File: config.mk
export PLATFORM = asap7
export DESIGN_NAME = hazard_scoreboard_unit
export DESIGN_NICKNAME = d
export VERILOG_FILES = /design/src/rtl/hazard_scoreboard_unit.sv
export SDC_FILE = /design/constraint.sdc
export NUM_CORES = 1
export LEC_CHECK = 0
export BUFFER_PORTS_ARGS = -buffer_cell BUFx2_ASAP7_75t_R
export CORE_UTILIZATION = 45
export CORNER = BC
export CTS_CLUSTER_SIZE = 25
export DETAILED_ROUTE_END_ITERATION = 7
export PLACE_DENSITY_LB_ADDON = 0.2
export REMOVE_ABC_BUFFERS = 1
export SETUP_SLACK_MARGIN = 40.0
export SLEW_MARGIN = 20
export SYNTH_ARGS = -nofsm -noshare
export SYNTH_HDL_FRONTEND = slang
export SYNTH_SLANG_ARGS = --single-unit
File: constraint.sdc
# times in ps, capacitances in fF
create_clock -name clk_i -period 930 [get_ports clk_i]
set_input_delay 186 -clock clk_i [delete_from_list [all_inputs] [get_ports clk_i]]
set_output_delay 186 -clock clk_i [all_outputs]
set_load 0.5 [all_outputs]
File: src/rtl/hazard_scoreboard_unit.sv
// Hazard unit beside the ID/EX pipeline registers: per-operand forwarding
// selects for EX, load-use / RAW / WAW / capacity stalls for ID, and a
// scoreboard of destinations owned by outstanding long-latency ops.
`timescale 1ns/1ps
module hazard_scoreboard_unit #(
    parameter  int NUM_SRC  = 2,
    parameter  int AW       = 5,
    parameter  int MAX_LONG = 4,
    parameter  int CNT_W    = 16,
    localparam int NUM_REGS = 2**AW,
    localparam int LCW      = $clog2(MAX_LONG+1)
) (
    input  logic                  clk_i,
    input  logic                  rst_i,
    input  logic [NUM_SRC*AW-1:0] id_rs_labels_i,
    input  logic [NUM_SRC-1:0]    id_rs_used_i,
    input  logic [AW-1:0]         id_rd_label_i,
    input  logic                  id_reg_write_i,
    input  logic                  id_is_long_i,
    input  logic [NUM_SRC*AW-1:0] ex_rs_labels_i,
    input  logic [AW-1:0]         ex_rd_label_i,
    input  logic                  ex_reg_write_i,
    input  logic                  ex_is_load_i,
    input  logic [AW-1:0]         ex_mem_rd_label_i,
    input  logic                  ex_mem_reg_write_i,
    input  logic [AW-1:0]         mem_wb_rd_label_i,
    input  logic                  mem_wb_reg_write_i,
    input  logic                  mem_wb_is_load_i,
    input  logic                  long_issue_i,
    input  logic [AW-1:0]         long_issue_rd_i,
    input  logic                  long_done_i,
    input  logic [AW-1:0]         long_done_rd_i,
    output logic [2*NUM_SRC-1:0]  forward_sel_o,
    output logic                  stall_o,
    output logic [NUM_REGS-1:0]   pending_o,
    output logic [LCW-1:0]        long_count_o,
    output logic [CNT_W-1:0]      stall_cycles_o
);

    localparam logic [LCW-1:0] LONG_MAX = LCW'(MAX_LONG);

    logic [NUM_REGS-1:0] pending_q, pending_d;
    logic [LCW-1:0]      long_count_q, long_count_d;
    logic [CNT_W-1:0]    stall_cycles_q, stall_cycles_d;

    logic                load_use, raw_hit, waw_hit, long_full;
    logic [AW-1:0]       fwd_lbl, raw_lbl;

    // Per EX operand: EX/MEM has priority over MEM/WB; r0 never forwards.
    always_comb begin
        forward_sel_o = '0;
        fwd_lbl       = '0;
        for (int k = 0; k < NUM_SRC; k++) begin
            fwd_lbl = ex_rs_labels_i[k*AW +: AW];
            if (!rst_i && fwd_lbl != '0) begin
                if (ex_mem_reg_write_i && ex_mem_rd_label_i == fwd_lbl)
                    forward_sel_o[2*k +: 2] = 2'b10;
                else if (mem_wb_reg_write_i && mem_wb_rd_label_i == fwd_lbl)
                    forward_sel_o[2*k +: 2] = mem_wb_is_load_i ? 2'b11 : 2'b01;
            end
        end
    end

    // Stall sources; a long op writing back this cycle is visible through
    // the regfile write-through, so its register no longer blocks ID.
    always_comb begin
        load_use = 1'b0;
        raw_hit  = 1'b0;
        raw_lbl  = '0;
        for (int k = 0; k < NUM_SRC; k++) begin
            raw_lbl = id_rs_labels_i[k*AW +: AW];
            if (id_rs_used_i[k] && ex_is_load_i && ex_reg_write_i &&
                ex_rd_label_i != '0 && raw_lbl == ex_rd_label_i)
                load_use = 1'b1;
            if (id_rs_used_i[k] && raw_lbl != '0 && pending_q[raw_lbl] &&
                !(long_done_i && long_done_rd_i == raw_lbl))
                raw_hit = 1'b1;
        end
        waw_hit   = id_reg_write_i && id_rd_label_i != '0 && pending_q[id_rd_label_i] &&
                    !(long_done_i && long_done_rd_i == id_rd_label_i);
        long_full = id_is_long_i && long_count_q == LONG_MAX && !long_done_i;
        stall_o   = !rst_i && (load_use || raw_hit || waw_hit || long_full);
    end

    // Next scoreboard state: done clears, issue sets afterwards so issue wins.
    always_comb begin
        pending_d = pending_q;
        if (long_done_i)
            pending_d[long_done_rd_i] = 1'b0;
        if (long_issue_i && long_issue_rd_i != '0)
            pending_d[long_issue_rd_i] = 1'b1;

        long_count_d = long_count_q;
        if (long_issue_i && !long_done_i && long_count_q != LONG_MAX)
            long_count_d = long_count_q + LCW'(1);
        else if (long_done_i && !long_issue_i && long_count_q != '0)
            long_count_d = long_count_q - LCW'(1);

        stall_cycles_d = stall_cycles_q;
        if (stall_o && stall_cycles_q != '1)
            stall_cycles_d = stall_cycles_q + CNT_W'(1);
    end

    // State registers with asynchronous clear.
    always_ff @(posedge clk_i or posedge rst_i) begin
        if (rst_i) begin
            pending_q      <= '0;
            long_count_q   <= '0;
            stall_cycles_q <= '0;
        end else begin
            pending_q      <= pending_d;
            long_count_q   <= long_count_d;
            stall_cycles_q <= stall_cycles_d;
        end
    end

    assign pending_o      = pending_q;
    assign long_count_o   = long_count_q;
    assign stall_cycles_o = stall_cycles_q;

endmodule
File: asap7_excerpts/config.mk
# Some lines of asap7/config.mk
# The design's config.mk overrides what is set with ?=.
export DONT_USE_CELLS          = *x1p*_ASAP7* *xp*_ASAP7*
export DONT_USE_CELLS          += SDF* ICG*
export IO_PLACER_H             ?= M4
export IO_PLACER_V             ?= M5
export MIN_ROUTING_LAYER       ?= M2
export MIN_CLK_ROUTING_LAYER   ?= M4
export MAX_ROUTING_LAYER       ?= M7
File: asap7_excerpts/tech.lef
# Some lines of asap7/lef/asap7_tech_1x_201209.lef
LAYER M2
  TYPE ROUTING ;
  DIRECTION HORIZONTAL ;
  WIDTH 0.018 ;
  PITCH 0.045 0.036 ;
END M2
LAYER M3
  TYPE ROUTING ;
  DIRECTION VERTICAL ;
  PITCH 0.036 ;
  WIDTH 0.018 ;
END M3
LAYER M4
  TYPE ROUTING ;
  DIRECTION HORIZONTAL ;
  PITCH 0.048 ;
  WIDTH 0.024 ;
END M4
LAYER M5
  TYPE ROUTING ;
  DIRECTION VERTICAL ;
  PITCH 0.048 ;
  WIDTH 0.024 ;
END M5
LAYER M6
  TYPE ROUTING ;
  DIRECTION HORIZONTAL ;
  PITCH 0.064 ;
  WIDTH 0.032 ;
END M6
LAYER M7
  TYPE ROUTING ;
  DIRECTION VERTICAL ;
  PITCH 0.064 ;
  WIDTH 0.032 ;
  TYPE ROUTING ;
  DIRECTION VERTICAL ;
END M7
# Some lines of asap7/lef/asap7sc7p5t_28_R_1x_220121a.lef
SITE asap7sc7p5t
  CLASS CORE ;
  SIZE 0.054 BY 0.270 ;
END asap7sc7p5t
File: asap7_excerpts/setRC.tcl
# Some lines of asap7/setRC.tcl
# Resistance in kohm and capacitance in fF, per um of wire. Final timing uses extracted values instead.
set_layer_rc -layer M2 -resistance 4.62311E-02 -capacitance 1.84542E-01
set_layer_rc -layer M3 -resistance 3.63251E-02 -capacitance 1.53955E-01
set_layer_rc -layer M4 -resistance 2.03083E-02 -capacitance 1.89434E-01
set_layer_rc -layer M5 -resistance 1.93005E-02 -capacitance 1.71593E-01
set_layer_rc -layer M6 -resistance 1.18619E-02 -capacitance 1.76146E-01
set_layer_rc -layer M7 -resistance 1.25311E-02 -capacitance 1.47030E-01
set_wire_rc -signal -resistance 3.23151E-02 -capacitance 1.73323E-01
set_wire_rc -clock -resistance 5.13971E-02 -capacitance 1.44549E-01
File: asap7_excerpts/cells.lib
/* Parts of the Liberty data used for synthesis and timing (excerpt, values as in the source).
   Cells: for some kinds of gate, the type with the most total area after synthesis (run 1). It also
   covers part of the worst setup path after synthesis (run 1). Delay tables are given for some arcs
   of that path. Where several tables fit an arc's edges, the slowest sets its delay; tables that
   set no delay on this path are left out. Units and nominal conditions, the same in each file, are
   given once. Everything else is left out. */
/* asap7/lib/NLDM/asap7sc7p5t_AO_RVT_FF_nldm_211120.lib.gz */
library (asap7sc7p5t_AO_RVT_FF_nldm_211120) {
  delay_model : table_lookup;
  capacitive_load_unit (1,ff);
  leakage_power_unit : "1pW";
  time_unit : "1ps";
  voltage_unit : "1V";
  input_threshold_pct_fall : 50;
  input_threshold_pct_rise : 50;
  nom_temperature : 0;
  nom_voltage : 0.77;
  output_threshold_pct_fall : 50;
  output_threshold_pct_rise : 50;
  slew_lower_threshold_pct_fall : 10;
  slew_lower_threshold_pct_rise : 10;
  slew_upper_threshold_pct_fall : 90;
  slew_upper_threshold_pct_rise : 90;
  operating_conditions (PVT_0P77V_0C) {
    process : 1;
    temperature : 0;
    voltage : 0.77;
  }
  lu_table_template (delay_template_7x7_x1) {
    variable_1 : input_net_transition;
    variable_2 : total_output_net_capacitance;
  }
  cell (AO21x1_ASAP7_75t_R) {
    area : 0.08748;
    leakage_power () {
      value : 82.0151;
    }
    pin (Y) {
      direction : output;
      function : "(A1 * A2) + (B)";
    }
    pin (A1) {
      direction : input;
      capacitance : 0.620008;
    }
    pin (A2) {
      direction : input;
      capacitance : 0.634173;
    }
    pin (B) {
      direction : input;
      capacitance : 0.634463;
    }
  }
  cell (AO22x1_ASAP7_75t_R) {
    area : 0.13122;
    pin (Y) {
      direction : output;
      function : "(A1 * A2) + (B1 * B2)";
      timing () {
        related_pin : "B1";
        timing_sense : positive_unate;
        timing_type : combinational;
        when : "(!A1 * A2 * B2)";
        cell_rise (delay_template_7x7_x1) {
          index_1 ("5, 10, 20, 40, 80, 160, 320");
          index_2 ("0.72, 1.44, 2.88, 5.76, 11.52, 23.04, 46.08");
          values ( \
            "15.0232, 17.5319, 21.8635, 29.7533, 44.9648, 75.177, 135.505", \
            "15.9356, 18.4395, 22.7721, 30.6604, 45.8833, 76.0975, 136.427", \
            "17.6318, 20.1518, 24.5021, 32.4063, 47.6433, 77.8608, 138.187", \
            "20.0805, 22.6702, 27.0969, 35.1051, 50.3775, 80.5824, 140.914", \
            "23.6209, 26.2964, 30.7639, 38.8277, 54.1708, 84.5561, 144.872", \
            "27.8953, 30.7517, 35.4276, 43.6319, 59.0039, 89.3128, 149.851", \
            "32.1281, 35.3812, 40.4797, 49.0067, 64.6178, 94.9395, 155.468" \
          );
        }
      }
    }
    pin (A1) {
      direction : input;
      capacitance : 0.415121;
    }
    pin (A2) {
      direction : input;
      capacitance : 0.451093;
    }
    pin (B1) {
      direction : input;
      capacitance : 0.439486;
    }
    pin (B2) {
      direction : input;
      capacitance : 0.466129;
    }
  }
}
/* asap7/lib/NLDM/asap7sc7p5t_INVBUF_RVT_FF_nldm_220122.lib.gz */
library (asap7sc7p5t_INVBUF_RVT_FF_nldm_211120) {
  lu_table_template (delay_template_7x7_x1) {
    variable_1 : input_net_transition;
    variable_2 : total_output_net_capacitance;
  }
  cell (INVx1_ASAP7_75t_R) {
    area : 0.04374;
    pin (Y) {
      direction : output;
      function : "!A";
      timing () {
        related_pin : "A";
        timing_sense : negative_unate;
        timing_type : combinational;
        cell_rise (delay_template_7x7_x1) {
          index_1 ("5, 10, 20, 40, 80, 160, 320");
          index_2 ("0.72, 1.44, 2.88, 5.76, 11.52, 23.04, 46.08");
          values ( \
            "5.14806, 7.10554, 10.9386, 18.4988, 33.611, 63.8098, 124.057", \
            "6.61307, 8.77241, 12.5882, 20.1878, 35.2695, 65.3812, 125.717", \
            "8.68634, 11.5546, 16.0743, 23.6779, 38.7117, 68.7532, 129.057", \
            "11.5826, 15.3862, 21.4407, 30.6086, 45.8807, 76.0423, 136.01", \
            "15.5679, 20.7902, 28.861, 41.2033, 59.6935, 89.9615, 149.886", \
            "21.3729, 28.3053, 39.0587, 55.8996, 80.5968, 117.616, 178.899", \
            "30.1036, 39.2435, 53.6985, 75.924, 109.691, 159.007, 233.942" \
          );
        }
      }
    }
    pin (A) {
      direction : input;
      capacitance : 0.683716;
    }
  }
}
/* asap7/lib/NLDM/asap7sc7p5t_OA_RVT_FF_nldm_211120.lib.gz */
library (asap7sc7p5t_OA_RVT_FF_nldm_211120) {
  lu_table_template (delay_template_7x7_x1) {
    variable_1 : input_net_transition;
    variable_2 : total_output_net_capacitance;
  }
  cell (OA211x2_ASAP7_75t_R) {
    area : 0.11664;
    leakage_power () {
      value : 109.87;
    }
    pin (Y) {
      direction : output;
      function : "(A1 * B * C) + (A2 * B * C)";
    }
    pin (A1) {
      direction : input;
      capacitance : 0.541166;
    }
    pin (A2) {
      direction : input;
      capacitance : 0.570419;
    }
    pin (B) {
      direction : input;
      capacitance : 0.437017;
    }
    pin (C) {
      direction : input;
      capacitance : 0.447261;
    }
  }
  cell (OA21x2_ASAP7_75t_R) {
    area : 0.10206;
    pin (Y) {
      direction : output;
      function : "(A1 * B) + (A2 * B)";
      timing () {
        related_pin : "B";
        timing_sense : positive_unate;
        timing_type : combinational;
        when : "(A1 * !A2)";
        cell_rise (delay_template_7x7_x1) {
          index_1 ("5, 10, 20, 40, 80, 160, 320");
          index_2 ("1.44, 2.88, 5.76, 11.52, 23.04, 46.08, 92.16");
          values ( \
            "16.2206, 18.7715, 23.1502, 31.1067, 46.4611, 76.8978, 137.659", \
            "17.1387, 19.688, 24.067, 32.0298, 47.3849, 77.8255, 138.587", \
            "18.9316, 21.4773, 25.8598, 33.8223, 49.1643, 79.6105, 140.368", \
            "21.713, 24.3251, 28.7729, 36.8195, 52.1936, 82.6403, 143.418", \
            "25.7161, 28.3808, 32.8934, 40.9589, 56.4464, 86.9932, 147.727", \
            "31.0501, 33.8855, 38.5195, 46.6284, 62.1785, 92.6434, 153.608", \
            "37.5161, 40.666, 45.6937, 54.1401, 69.7116, 100.244, 161.192" \
          );
        }
      }
    }
    pin (A1) {
      direction : input;
      capacitance : 0.618357;
    }
    pin (A2) {
      direction : input;
      capacitance : 0.64849;
    }
    pin (B) {
      direction : input;
      capacitance : 0.636321;
    }
  }
}
/* asap7/lib/NLDM/asap7sc7p5t_SIMPLE_RVT_FF_nldm_211120.lib.gz */
library (asap7sc7p5t_SIMPLE_RVT_FF_nldm_250407) {
  cell (NAND2x1_ASAP7_75t_R) {
    area : 0.08748;
    cell_leakage_power : 73.0228;
    leakage_power () {
      value : 73.0228;
    }
    pin (Y) {
      direction : output;
      function : "(!A) + (!B)";
    }
    pin (A) {
      direction : input;
      capacitance : 1.07898;
    }
    pin (B) {
      direction : input;
      capacitance : 1.08055;
    }
  }
  cell (XNOR2x2_ASAP7_75t_R) {
    area : 0.16038;
    cell_leakage_power : 154.365;
    leakage_power () {
      value : 154.365;
    }
    pin (Y) {
      direction : output;
      function : "(A * B) + (!A * !B)";
    }
    pin (A) {
      direction : input;
      capacitance : 1.08224;
    }
    pin (B) {
      direction : input;
      capacitance : 1.01434;
    }
  }
}
/* asap7/lib/NLDM/asap7sc7p5t_SEQ_RVT_FF_nldm_220123.lib */
library (asap7sc7p5t_SEQ_RVT_FF_nldm_220123) {
  cell (DFFASRHQNx1_ASAP7_75t_R) {
    area : 0.37908;
    leakage_power () {
      value : 190.671;
    }
    pin (QN) {
      direction : output;
      function : "IQN";
    }
    pin (CLK) {
      direction : input;
      capacitance : 0.503152;
    }
    pin (D) {
      direction : input;
      capacitance : 0.623429;
    }
    pin (RESETN) {
      direction : input;
      capacitance : 0.802909;
    }
    pin (SETN) {
      direction : input;
      capacitance : 1.16446;
    }
    ff (IQN,IQNN) {
      clear : "!SETN";
      clocked_on : "CLK";
      next_state : "!D";
      preset : "!RESETN";
    }
  }
}
# Use of the excerpt's cells after synthesis (run 1)
# synth_cells_by_type
cell_type,count,total_area_um2
DFFASRHQNx1,51,19.333
OA211x2,41,4.782
XNOR2x2,27,4.330
AO21x1,47,4.112
NAND2x1,43,3.762
INVx1,83,3.630
OA21x2,17,1.735
AO22x1,4,0.525
types not in the excerpt (28),230,24.655
total,543,66.864

# Cell delays on the worst setup path before layout (run 1)
# No wires, ideal clock.
# synth_launch
path_type,in2out
port_arrival_ps,186.0
# synth_path_arcs
cell_type,arc,edges,in_slew_ps,fanout,load_cap_fF,cell_delay_ps,t_out_ps
INVx1,A -> Y,fall -> rise,0.0,56,44.41,118.0,304.0
OA21x2,B -> Y,rise -> rise,263.9,2,1.06,34.4,338.5
AND4x1,B -> Y,rise -> rise,12.3,2,1.02,22.9,361.4
AO22x1,B1 -> Y,rise -> rise,12.2,1,0.50,15.5,376.9
# synth_path_end
arrival_ps,376.9
required_time_ps,744.0
slack_ps,367.1

==> impl_metrics.json, run 1 <==
{
  "outcome": "finished, final reports clean",
  "numCtsBuffers": 5,
  "critPathArrivalTime_ps": 443,
  "cellPowerDensity_mw_per_mm2": 4200,
  "detailed_place.area_um2": 77.8,
  "max_stage_delay_ps": 48,
  "cts_tree": "built",
  "yosys_warnings": 1,
  "maxCapViolations": 0,
  "compound_gate_portion_of_the_synthesized_area_pct": 24.4,
  "routed-wl-m4_um": 238,
  "postCtsHoldBufs": 0,
  "synth_xor_area_share_pct": 12.1,
  "sinks_on_the_clock_net": 51,
  "period_needed_ps": 629,
  "path_cells": "BUFx2 > XOR2x2 > OR4x1 > OR3x1 > AND4x1 > AND3x1 > OR3x2 > OR3x1 > AND2x2 > BUFx2",
  "final-seq-area_um2": 19.3,
  "maximum_clock_frequency_mhz": 1590,
  "worstSkewPairLatency_ps": 46,
  "cts-resized-gates": 0,
  "dominant_combinational_cell_family_by_area_after_synthesis": "simple AND/OR/NAND/NOR gates",
  "postSynthRegisterBits": 51,
  "finalInstanceArea_um2": 78.6,
  "async_reset_ff_share_pct": 100,
  "yosysUniqueCellTypes": 36,
  "total_power_uw": 330,
  "grt_usage_pct": 10.9,
  "syn-instance-count": 543,
  "avgSynthCellArea_um2": 0.123,
  "wire_per_inst_um": 2.30,
  "routed_via_density": 7.40,
  "syn-cell-area_um2": 66.9,
  "die_outline_area_um2": 201,
  "multi_input_gate_area_in_the_final_layout_um2": 41.4,
  "final.setup_skew_ps": 2.74,
  "dp.final_hpwl_mm": 1.43,
  "yosysSeqAreaShare_pct": 28.9,
  "gr_ovfl_total": 0,
  "cp.required_ps": 744,
  "htree_levels": 2,
  "gp_congestion": 0.623,
  "critPathKind": "in -> out",
  "ir_worst_vdd_mv": 1.05,
  "placementRows": 44,
  "most_common_cell_after_layout_fill_and_taps_aside": "BUFx2",
  "finalHoldWorstSlack_ps": 37.5,
  "layout.cells.most_common_list": "BUFx2, INVx1, DFFASRHQNx1, TIEHIx1, AO21x1",
  "initialDrtViolationCount": 187,
  "floorplan_core_area_um2": 144,
  "rsz0062_at_grt": "false",
  "grt_first_pass_wirelength_mm": 2.72,
  "path_delay_family": "simple AND/OR/NAND/NOR gates",
  "floorplan.initialDensity_pct": 46.3,
  "yosys.area_share.simple_pct": 25.3,
  "m3WireLength_um": 841,
  "total_leakage_power_nw": 42.9,
  "path_max_fanout": 35,
  "report.final.setup_viol": 0,
  "floorplan.die.height_um": 14.2,
  "timing.critical_path.from_type": "input port",
  "m2Wirelength_um": 625,
  "dr_total_vias": 5765,
  "worstPathBufferInverterCount": 2,
  "setup.worst_path.end_class": "primary output",
  "period_share_pct": 67.6,
  "detail_route.wirelength_mm": 1.79,
  "final-hold-violation-count": 0,
  "synth_fa_ha_area_share_pct": 0,
  "postCtsSetupBuffers": 0,
  "port_buffer_count": 118,
  "die-width_um": 14.2,
  "ios": 119,
  "grt_start_max_net_pins": 36,
  "ys.flop_type": "DFFASRHQNx1",
  "nNetsFinal": 753,
  "cts_buffer_depth": 2,
  "antenna-diode-count": 0,
  "min_path_type": "reg -> reg",
  "root_buffer": "BUFx4",
  "max_slew_margin_pct": 45.1,
  "drc": 0,
  "share_of_final_layout_standard_cells_stronger_than_drive_strength_1_pct": 35.6,
  "area_delta_synth_final_pct": 17.5,
  "worst_slew_pin_slew_ps": 176,
  "clk_pin_slew_ps": 22,
  "final.fill_count": 845,
  "setup-tns-final_ps": 0,
  "postRouteAntennaNets": 0,
  "worst_path_max_delay_cell": "BUFx2",
  "maxSlewViolCount": 0,
  "first_global_vias": 5277,
  "dr.pass1.iters": 4
}
## stage by stage
step | std cells | setup slack (ps) | util [%]
after floorplan | 564 | 367 | -
final | 779 | 301 | 54.4
after detailed placement | 771 | 306 | 53.9
after global routing | 779 | 296 | 54.4
after global placement | 771 | 309 | 53.9
after CTS | 779 | 306 | 54.4
## where the power goes
part / leakage [nW] / switching, mW / internal, mW
Combinational: 36.3 / 0.0704 / 0.0857
Sequential: 6.07 / 0.0278 / 0.102
Clock: 0.544 / 0.0291 / 0.0149
Total: 42.9 / 0.127 / 0.203
## metal layers
layer  track usage (%)  part of all wire [%]  up-vias
M1                   -                     -     2126
M2                24.4                    35     3113
M3                21.7                    47      455
M4                3.69                    13       69
M5                3.43                   4.6        2
M6                   0                     0        0
M7                   0                     0        -
## flip-flops by register name (all words and copies together), names as in the netlist
name	count
pending_o	32
stall_cycles_o	16
long_count_o	3
## path summary, 6_finish.rpt
| path | from | endpoint | slack, ps | cells after the start |
|---|---|---|---|---|
| worst max-delay path | id_rs_labels_i[0] | stall_o | 301 | 10 |
| min in group asynchronous | rst_i | pending_o[6] | 200 | 2 |
| worst max register to register | stall_cycles_o[0] | stall_cycles_o[2] | 636 | 8 |
| worst min-delay path | pending_o[0] | pending_o[0] | 38 | 1 |
| worst min register to register | pending_o[0] | pending_o[0] | 38 | 1 |
| max in group asynchronous | rst_i | pending_o[13] | 638 | 3 |
## cell type report
cell class                 instances  share of cell area [%]
sequential                        51                    24.6
tap                               88                    3.27
clock inverter                     3                   0.297
timing repair buffer             119                    11.1
tie                               51                    2.84
clock buffer                       5                   0.650
multi-input combinational        379                    52.7
inverter                          83                    4.62
## logic make-up (layout without fill, tap and decap cells)
| logic type | count (synthesis) | in the layout |
|---|---|---|
| simple gates | 178 | 178 |
| compound gates | 151 | 151 |
| buf+inv | 112 | 210 |
| flops | 51 | 51 |
| xor+xnor | 50 | 50 |
| other cells | 1 | 51 |
## synthesized netlist by cell type, types with 2 or more instances
cell type	number	area, µm²
INVx1	83	3.63
DFFASRHQNx1	51	19.3
AO21x1	47	4.11
NAND2x1	43	3.76
OA211x2	41	4.78
AND3x1	35	3.06
OR4x1	28	2.86
XNOR2x2	27	4.33
OR3x1	20	1.75
BUFx2	19	1.39
AOI21x1	18	2.10
OA21x2	17	1.74
OAI21x1	16	1.87
XOR2x2	16	2.57
NOR2x1	14	1.22
AND4x1	12	1.22
OR5x1	8	0.933
AND2x2	7	0.612
XNOR2x1	7	1.22
BUFx3	5	0.437
AO22x1	4	0.525
BUFx6f	3	0.437
AND2x4	2	0.292
AND5x1	2	0.233
AO221x1	2	0.292
AOI22x1	2	0.292
BUFx4f	2	0.233
OA33x2	2	0.292
OR2x2	2	0.175
OR3x2	2	0.204
Note: power is estimated with default switching activity, not from simulation.
==> run 2, diff against run 1 <==
==> constraint.sdc (replaced) <==
# times in ps, capacitances in fF
create_clock -name clk_i -period 520 [get_ports clk_i]
set_input_delay 104 -clock clk_i [delete_from_list [all_inputs] [get_ports clk_i]]
set_output_delay 104 -clock clk_i [all_outputs]
set_load 0.5 [all_outputs]
==> impl_metrics.json, run 2 (same netlist as run 1, synthesis figures left out) <==
{
  "max_slew_margin_pct": 65.4,
  "maximum_clock_frequency_mhz": 2170,
  "sinks_on_the_clock_net": 51,
  "floorplan_core_area_um2": 144,
  "first_global_vias": 5376,
  "timing.hold.worst.start": "pending_o[0]",
  "root_buffer": "BUFx4",
  "dp.final_hpwl_mm": 1.45,
  "final.fill_count": 819,
  "period_needed_ps": 460,
  "detail_route.wirelength_mm": 1.81,
  "placementRows": 44,
  "antenna-diode-count": 0,
  "outcome": "finished, final reports clean",
  "worst_path_max_delay_cell": "BUFx2",
  "preCtsSetupSlack_ps": 63.5,
  "max_stage_delay_ps": 43,
  "r2r_end": "stall_cycles_o[2]",
  "ir_worst_vdd_mv": 2.04,
  "gp_congestion": 0.640,
  "path_cells": "BUFx2 > BUFx3 > NAND2x1 > OA211x2 > OR4x1 > AND5x1 > OR3x2 > OR3x1 > AND2x2 > BUFx2",
  "r2r.worst_path.cells": 8,
  "cellPowerDensity_mw_per_mm2": 7700,
  "path_max_fanout": 31,
  "critPathArrivalTime_ps": 356,
  "holdPathEnd": "pending_o[0]",
  "cts-resized-gates": 0,
  "gr_ovfl_total": 0,
  "area_delta_synth_final_pct": 18.1,
  "setup.worst_path.end_class": "primary output",
  "wire_per_inst_um": 2.31,
  "numCtsBuffers": 5,
  "postCtsSetupBuffers": 0,
  "path_delay_family": "simple AND/OR/NAND/NOR gates",
  "clk_pin_slew_ps": 21,
  "grt_first_pass_wirelength_mm": 2.74,
  "port_buffer_count": 118,
  "postCtsHoldBufs": 0,
  "worst_hold_path.num_cells": 1,
  "worst_slew_pin_slew_ps": 111,
  "total_leakage_power_nw": 43.3,
  "final-hold-violation-count": 0,
  "floorplan.die.height_um": 14.2,
  "die_outline_area_um2": 201,
  "ios": 119,
  "report.final.setup_viol": 0,
  "layout.cells.most_common_list": "BUFx2, INVx1, DFFASRHQNx1, TIEHIx1, AO21x1",
  "grt_usage_pct": 11.0,
  "worstPathBufferInverterCount": 3,
  "maxCapViolations": 0,
  "setup-tns-final_ps": 0,
  "final.setup_skew_ps": 3.16,
  "rsz0062_at_grt": "false",
  "grt_start_max_net_pins": 32,
  "most_common_cell_after_layout_fill_and_taps_aside": "BUFx2",
  "die-width_um": 14.2,
  "critPathKind": "in -> out",
  "postRouteAntennaNets": 0,
  "timing.critical_path.from_type": "input port",
  "nNetsFinal": 755,
  "floorplan.initialDensity_pct": 46.3,
  "routed_via_density": 7.44,
  "final_util_pct": 54.7,
  "postLayoutSetupSlackWorst_ps": 60.1,
  "largest_register_ff_count": 32,
  "min_path_type": "reg -> reg",
  "path_common_cell": "BUFx2",
  "dr_total_vias": 5811,
  "dr.pass1.iters": 4,
  "worstSkewPairLatency_ps": 46,
  "maxSlewViolCount": 0,
  "cp.required_ps": 416,
  "initialDrtViolationCount": 128,
  "reg2reg_setup_slack_ps": 224,
  "share_of_final_layout_standard_cells_stronger_than_drive_strength_1_pct": 35.8,
  "drc": 0,
  "htree_levels": 2,
  "cts_buffer_depth": 2,
  "cts_tree": "built",
  "period_share_pct": 88.4,
  "r2r_start": "stall_cycles_o[0]"
}
## run 2: cell count changes in the layout (fill, tap and decap cells not counted)
cell    before  now
BUFx8        0    1
BUFx3        1    3
BUFx12       0    1
INVx4        1    0
INVx3        2    1
## run 2: through the flow
step / instances / total power [mW] / area, µm² / hold slack, ps
after CTS: 781 / 0.609 / 79.0 / 37.8
final: 781 / 0.608 / 79.0 / 38.5
after floorplan: 564 / 0.420 / 66.6 / 35.7
after global routing: 781 / 0.630 / 79.0 / 40.4
after global placement: 773 / 0.513 / 78.0 / 37.2
after detailed placement: 773 / 0.516 / 78.0 / 37.7
## run 2: worst max path at each step
| stage | from | endpoint | slack (ps) | depth (start not counted) |
|---|---|---|---|---|
| finish | id_rs_labels_i[0] | stall_o | 60 | 10 |
| global route | id_rs_labels_i[0] | stall_o | 55 | 10 |
| CTS | id_rs_labels_i[0] | stall_o | 64 | 10 |
| detailed placement | id_rs_labels_i[0] | stall_o | 63 | 10 |
| global placement | id_rs_labels_i[0] | stall_o | 66 | 10 |
| floorplan | rst_i | forward_sel_o[1] | 121 | 4 |
## run 2: area by class of cell
class	instances	area [µm²]	area share [%]
Inverter	83	3.63	4.60
Clock inverter	1	0.0729	0.0923
Tie cell	51	2.23	2.82
Sequential cell	51	19.3	24.5
Timing Repair Buffer	121	8.86	11.2
Multi-Input combinational cell	379	41.4	52.4
Tap cell	88	2.57	3.25
Clock buffer	7	0.919	1.16
## run 2: worst reg2reg max path: cells and delay by family (launching register included)
family | cells | stage delay, ps
simple gates | 7 | 206
flops | 1 | 56
xor+xnor | 1 | 21
## run 2: metal layers
layer	global-route usage, %	wire length [µm]	vias up
M7	0	0	-
M6	0	0	0
M5	3.26	75	2
M4	3.17	222	63
M3	22.4	878	433
M2	24.6	629	3181
M1	-	-	2132
## run 2: report_power, final
group          internal, mW  total, mW  switching (mW)
sequential            0.182      0.233          0.0502
combinational         0.154      0.281           0.127
clock                0.0458     0.0950          0.0492
total                 0.382      0.608           0.227
